File: src/rtl/uart_tx_arbiter.sv
// uart_tx_arbiter: round-robin sharing of one UART transmitter with start-timeout detection.
// Define UART_ARB_LOCK_EN to keep a requester's multi-byte packet contiguous.
module uart_tx_arbiter #(
    parameter int N_REQ         = 4,
    parameter int START_TIMEOUT = 16
) (
    input  logic               i_clk,
    input  logic               i_rst,
    input  logic [N_REQ-1:0]   i_req,
    input  logic [8*N_REQ-1:0] i_data,
    input  logic [N_REQ-1:0]   i_last,
    output logic [N_REQ-1:0]   o_gnt,
    output logic               o_tx_start,
    output logic [7:0]         o_tx_data,
    input  logic               i_tx_busy,
    output logic               o_busy,
    output logic               o_err
);
    localparam int IW = $clog2(N_REQ);
    localparam int CW = $clog2(START_TIMEOUT + 1);

    typedef enum logic [2:0] {IDLE, START, WAIT_BUSY, WAIT_DONE, HOLD} state_e;

    state_e        state_q, state_d;
    logic [IW-1:0] ptr_q, ptr_d, win, sel;
    logic [7:0]    data_q, data_d;
    logic [CW-1:0] cnt_q, cnt_d;
    logic          take;
    logic          lock_q;

`ifdef UART_ARB_LOCK_EN
    logic lock_d;
    always_ff @(posedge i_clk) begin
        if (i_rst) lock_q <= 1'b0;
        else       lock_q <= lock_d;
    end
`else
    logic unused_last;
    assign lock_q      = 1'b0;
    assign unused_last = ^i_last;
`endif

    // Highest priority is ptr+1; ptr itself wins only when it is the sole requester.
    always_comb begin
        win = ptr_q;
        for (int i = N_REQ; i >= 1; i--)
            if (i_req[(int'(ptr_q) + i) % N_REQ]) win = IW'((int'(ptr_q) + i) % N_REQ);
    end

    assign sel  = (state_q == HOLD) ? ptr_q : win;
    assign take = !i_rst && ((state_q == IDLE) ? |i_req : (state_q == HOLD) && i_req[ptr_q]);

    always_comb begin
        state_d = state_q;
        ptr_d   = ptr_q;
        data_d  = data_q;
        cnt_d   = cnt_q;
        o_gnt   = '0;
        o_err   = 1'b0;
`ifdef UART_ARB_LOCK_EN
        lock_d  = lock_q;
`endif
        if (take) begin
            o_gnt[sel] = 1'b1;
            data_d     = i_data[8*sel +: 8];
            ptr_d      = sel;
            state_d    = START;
`ifdef UART_ARB_LOCK_EN
            lock_d     = !i_last[sel];
`endif
        end
        case (state_q)
            START: begin
                cnt_d   = '0;
                state_d = WAIT_BUSY;
            end
            WAIT_BUSY: begin
                if (i_tx_busy) begin
                    state_d = WAIT_DONE;
                end else if (cnt_q == CW'(START_TIMEOUT - 1)) begin
                    o_err   = 1'b1;
                    state_d = IDLE;
`ifdef UART_ARB_LOCK_EN
                    lock_d  = 1'b0;
`endif
                end else begin
                    cnt_d = cnt_q + 1'b1;
                end
            end
            WAIT_DONE: state_d = i_tx_busy ? WAIT_DONE : (lock_q ? HOLD : IDLE);
            default: ;
        endcase
    end

    always_ff @(posedge i_clk) begin
        if (i_rst) begin
            state_q <= IDLE;
            ptr_q   <= IW'(N_REQ - 1);
            data_q  <= '0;
            cnt_q   <= '0;
        end else begin
            state_q <= state_d;
            ptr_q   <= ptr_d;
            data_q  <= data_d;
            cnt_q   <= cnt_d;
        end
    end

    assign o_tx_start = (state_q == START);
    assign o_tx_data  = data_q;
    assign o_busy     = (state_q == START) || (state_q == WAIT_BUSY) || (state_q == WAIT_DONE);
endmodule

File: config.mk
export PLATFORM = asap7
export DESIGN_NAME = uart_tx_arbiter
export DESIGN_NICKNAME = d
export VERILOG_FILES = /design/src/rtl/uart_tx_arbiter.sv
export SDC_FILE = /design/constraint.sdc
export NUM_CORES = 1
export LEC_CHECK = 0
export BUFFER_PORTS_ARGS = -buffer_cell BUFx2_ASAP7_75t_R
export CAP_MARGIN = 10
export CORE_MARGIN = 1.5
export CORE_UTILIZATION = 25
export CORNER = TC
export DETAILED_ROUTE_END_ITERATION = 12
export GPL_ROUTABILITY_DRIVEN = 0
export PLACE_DENSITY = 0.51
export REMOVE_ABC_BUFFERS = 1
export SLEW_MARGIN = 20
export SYNTH_ARGS = -nofsm -noshare
export SYNTH_HDL_FRONTEND = slang
export SYNTH_SLANG_ARGS = --single-unit
File: constraint.sdc
# times in ps, capacitances in fF
create_clock -name i_clk -period 354 [get_ports i_clk]
set_input_delay 70.8 -clock i_clk [delete_from_list [all_inputs] [get_ports i_clk]]
set_output_delay 70.8 -clock i_clk [all_outputs]
set_load 0.5 [all_outputs]
### Yosys cells after proc, flatten, opt, wreduce, memory -nomap -nowiden

Cells that the tools add are included.

* register bits: 18
* output and inout port bits: 15
* logic and storage cells: 76

* $add $sub $neg: 5
* magnitude comparators: 7
* equality and inequality tests: 7
* shifts and indexed selects: 1
* multiplexer cells: 34
* bitwise operators: 4
* reductions and logical operators: 14

Operators by type and width (number)
* 32-bit by 6-bit variable part select with 8-bit output: 1
* 3-bit by 4-bit < comparator with 1-bit output (second input constant): 4
* 1-bit 2-to-1 mux: 14
* 2-bit 2-to-1 mux: 6
* 1-bit binary-select mux with 2-bit select: 5
* 5-bit 2-to-1 mux: 2
* 5-bit one-hot mux with 2 select lines: 1
* 3-bit 2-to-1 mux: 3
* 3-bit one-hot mux with 3 select lines: 1
* 2-bit OR reduction: 4
* 3-bit by 2-bit equality test with 1-bit output (second input constant): 2
* 2-bit by 3-bit < comparator with 1-bit output (second input constant): 2
* 5-bit by 1-bit adder with 5-bit output (second input constant): 1
* 5-bit by 4-bit equality test with 1-bit output (second input constant): 1
* 2-bit by 1-bit adder with 2-bit output (second input constant): 2
* 2-bit adder (second input constant): 2
* 1-bit AND (first input constant): 4
* 4-bit 2-to-1 mux: 1
* 2-bit != test (second input constant): 2
* 4-bit OR reduction: 1
* 3-bit by 1-bit equality test with 1-bit output (second input constant): 1
* 3-bit equality test (second input constant): 1
* 1-bit logical AND: 3
* 3-bit logical NOT: 1
* 6 further kinds: 7

### Depth between registers and ports, before layout

* depth in word-level cells: 16
* mapped depth: 10
* mapped depth without buffers: 7

### Worst setup path after synthesis

Ideal clock, no wire load.

* path type: register to output
* from: register ptr_q[1]
* to: output port o_gnt[1]
* data arrival time: 279.7 ps
* data required time: 283.2 ps
* setup slack: 3.5 ps
* cell stages (with the launch flop): 9
* path buffers: 2
* cell sequence: DFFHQNx1 INVx1 OA211x2 OA31x2 OR2x2 BUFx2 NOR2x1 BUFx2 AND3x1

* cells in the longest elaborated chain, start to end: 14

Ends and longest elaborated chain
* start: declaration: RTL line 25 `logic [IW-1:0] ptr_q, ptr_d, win, sel;`
* start signal: assignment: RTL line 98 `ptr_q <= IW'(N_REQ - 1);`
* start signal: assignment: RTL line 103 `ptr_q <= ptr_d;`
* 2-bit by 1-bit adder with 2-bit output: RTL line 47 `if (i_req[(int'(ptr_q) + i) % N_REQ]) win = IW'((int'(ptr_q) + i) % N_REQ);`
* 1-bit binary-select mux with 2-bit select: RTL line 47
* 1-bit 2-to-1 mux (implied by the code) (2 in series): RTL line 47
* 2-bit 2-to-1 mux (4 in series): RTL line 47
* 2-bit 2-to-1 mux: RTL line 50 `assign sel = (state_q == HOLD) ? ptr_q : win;`
* 2-bit by 3-bit < comparator with 1-bit output (implied by the code) or 2-bit by 1-bit >= comparator with 1-bit output (tied branches): RTL line 64 `o_gnt[sel] = 1'b1;`
* 1-bit logical AND (implied by the code): RTL line 64
* 1-bit 2-to-1 mux (implied by the code): RTL line 64
* 1-bit demux with 2-bit select: RTL line 64
* 4-bit 2-to-1 mux (*): RTL line 63 `if (take) begin`
* end: declaration: RTL line 12 `output logic [N_REQ-1:0] o_gnt,`

Mark *: on every way between the ends. The rest lies on a longest branch, timed or not. The select of a mux whose other input is x is not followed.

### Final worst setup path

* from: register ptr_q[0]
* to: output port o_gnt[0]

The elaborated chain is that of the path after synthesis.

==> impl_metrics.json <==
{
  "synth.area.top_cells": "DFFHQNx1, AND3x1, AO21x1",
  "cts_hold_buf": 0,
  "yosys.area.top_type": "DFFHQNx1",
  "worstHoldPathCells": 3,
  "violations": "negative setup slack",
  "cpMaxStageDelayCell": "DFFHQNx2",
  "fin_crit_sh_pct": 111,
  "synth_ff_type": "DFFHQNx1",
  "worstPathMaxFanout": 7,
  "max_cap_violations": 0,
  "die_x_um": 12.1,
  "std_cell_rows": 33,
  "grt_overflow": 0,
  "crit_chain": "AO33x2, AO221x2, OR3x2, NAND2x2, AND2x2, BUFx3",
  "synth_top_area_share_pct": 25.6,
  "viasPerCell": 5.76,
  "status": "finished, violations left",
  "grt_pass1_vias": 1839,
  "p_int_uw": 188,
  "cp-end-kind": "primary output",
  "drt-total-wl_um": 519,
  "crit_start": "ptr_q[0]",
  "rsz0062_at_grt": "true",
  "crit_arrival_ps": 324,
  "wl_m3_um": 220,
  "cts-root-buf": "BUFx2",
  "startpoint_type": "flip-flop",
  "pin_count": 58,
  "final_cell_count_no_fill": 323,
  "final_util_pct": 35.1,
  "r2r-start": "ptr_q[0]",
  "die_h_um": 12.1,
  "fp.coreArea_um2": 80.4,
  "grtUsagem3_pct": 7.54,
  "drtIter0Drc": 59,
  "slew_viol_final": 0,
  "vdd_ir_drop_max_v": 0.00220,
  "use_m2_pct": 9.40,
  "portBuffers": 53,
  "reg2reg_slack_ps": 11,
  "clock_power_share_pct": 11.6,
  "worst_pin_slew_ps": 62.6,
  "synthArstFlopShare_pct": 0,
  "crit_family": "compound AO/OA/AOI/OAI gates",
  "required_ps": 283,
  "synthCells": 184,
  "setup_viol": 4,
  "combinationalPowerShare_pct": 57.8,
  "clock_latency_ps": 46,
  "start_util_pct": 25.5,
  "numCtsBuffers": 3,
  "tritoncts": "done",
  "cellPowerDensity_nw_per_um2": 10300,
  "post-route-min-period_ps": 395,
  "p_leak_uw": 0.0245,
  "synth_warnings": 1,
  "power_uw": 291,
  "clockBufferDepth": 2,
  "path_clk_slew_ps": 34,
  "r2r-end": "o_tx_data[4]",
  "grt_pass1_wl_um": 826,
  "nFillCells": 434,
  "synth_cell_types": 31,
  "setup_tns_ps": -158,
  "wl_m2_um": 214,
  "antenna_cells": 0,
  "dp.final_hpwl_um": 418,
  "drive_gt1_share_pct": 45.9,
  "htree_levels": 1,
  "synth.most_common_cell": "INVx1",
  "net-switching-power_uw": 103,
  "path_buf_inv": 1,
  "routedWlPerCell_um": 1.61,
  "power_frac_seq_pct": 30.6,
  "finalHoldViolCount": 0,
  "area_growth_pct": 37.5,
  "wl_m4_um": 68,
  "use_m4_pct": 2.97,
  "synth-seq-area-share_pct": 25.6,
  "die-area_um2": 145,
  "switching_share_pct": 35.4,
  "syn_avg_cell_area_um2": 0.111,
  "slew_headroom_pct": 80.4,
  "finalNetCount": 301,
  "worstSetupPathType": "flip-flop to primary output",
  "synthesis.area_um2": 20.5,
  "place_inst": 313,
  "fin_ws_ps": -40.6,
  "ys_seq_elements": 18,
  "reg2reg_depth": 8,
  "max_freq_mhz": 2530,
  "drc": 0,
  "vias": 1862,
  "clock_sinks": 18,
  "antenna_left": 0,
  "busiest_layer": "M2",
  "fin_skew_ps": 3.51,
  "dr.pass1.iters": 4,
  "pre_cts_ws_ps": -3.39,
  "hold_end": "cnt_q[1]",
  "grt_max_degree": 16,
  "slowest_delay_ps": 82,
  "hp-start": "i_rst",
  "synth_common_cells": "INVx1, AND3x1, DFFHQNx1",
  "min_path_type": "primary input to flip-flop",
  "grt_usage_pct": 4.26
}
-- cells by family after synthesis --
group                  synth area share (%)
AO/OA/AOI/OAI                          31.1
buffers and inverters                  11.9
flip-flops                             25.6
AND/OR/NAND/NOR                        31.3
-- cell usage in the layout (no fill, tap or decap), types with 5 or more instances in the layout --
cell,n
NAND2x1,8
AO21x1,15
AO221x1,5
BUFx2,52
OA21x2,9
AND2x2,6
AOI21x1,11
AND3x1,23
DFFHQNx1,17
INVx1,28
BUFx3,28
OR3x1,9
NOR2x1,15
-- power by group through the flow --
stage	combinational (uW)	clock, uW	sequential [uW]
after floorplan	98.8	0	92.9
after global placement	153	0	91.9
after detailed placement	153	0	92.0
after CTS	166	35.4	89.1
after global routing	178	36.6	89.9
final	168	33.7	89.1
-- through the flow --
step / hold slack [ps] / cell area, um2
after floorplan: 62.4 / 19.4
after global placement: 66.3 / 27.0
after detailed placement: 66.2 / 27.0
after CTS: 61.1 / 27.9
after global routing: 59.6 / 28.2
final: 63.6 / 28.2
-- cell type report --
cell class | count | area [um2] | share of cell area, %
multi-input combinational | 126 | 12.9 | 45.9
timing repair buffer | 80 | 6.43 | 22.8
sequential | 18 | 5.26 | 18.7
tap | 66 | 1.92 | 6.83
inverter | 29 | 1.30 | 4.60
clock buffer | 4 | 0.335 | 1.19
-- worst register-to-register path, stage by stage (launching register included) --
cell	delay [ps]
DFFHQNx2	82
AO33x2	52
AO221x2	42
OR3x2	44
BUFx6f	23
BUFx4f	26
AND3x1	25
OA21x2	23
AO221x1	30
-- layer usage --
layer	vias up	part of all wire, %
M1	785	-
M2	950	41
M3	107	42
M4	20	13
M5	0	3.1
M6	0	0
M7	-	0
-- timing repair --
action / in CTS / in global routing
pin swaps: 5 / 1
gates resized for setup: 5 / 5
setup buffers: 5 / 1
endpoints found under the setup margin: 4 / 9
-- worst max-delay path by stage --
stage / end / cells past startpoint
4_1_cts: o_gnt[0] / 7
3_5_place_dp: o_gnt[2] / 8
6_report: o_gnt[0] / 6
3_3_place_gp: o_gnt[0] / 8
5_1_grt: o_gnt[0] / 7
2_1_floorplan: o_gnt[0] / 6
-- registers in the layout, summed over array words and instances (netlist names) --
register	count
cnt_q	5
ptr_q	2
state_q	3
o_tx_data	8
(Power assumes the default switching activity.)
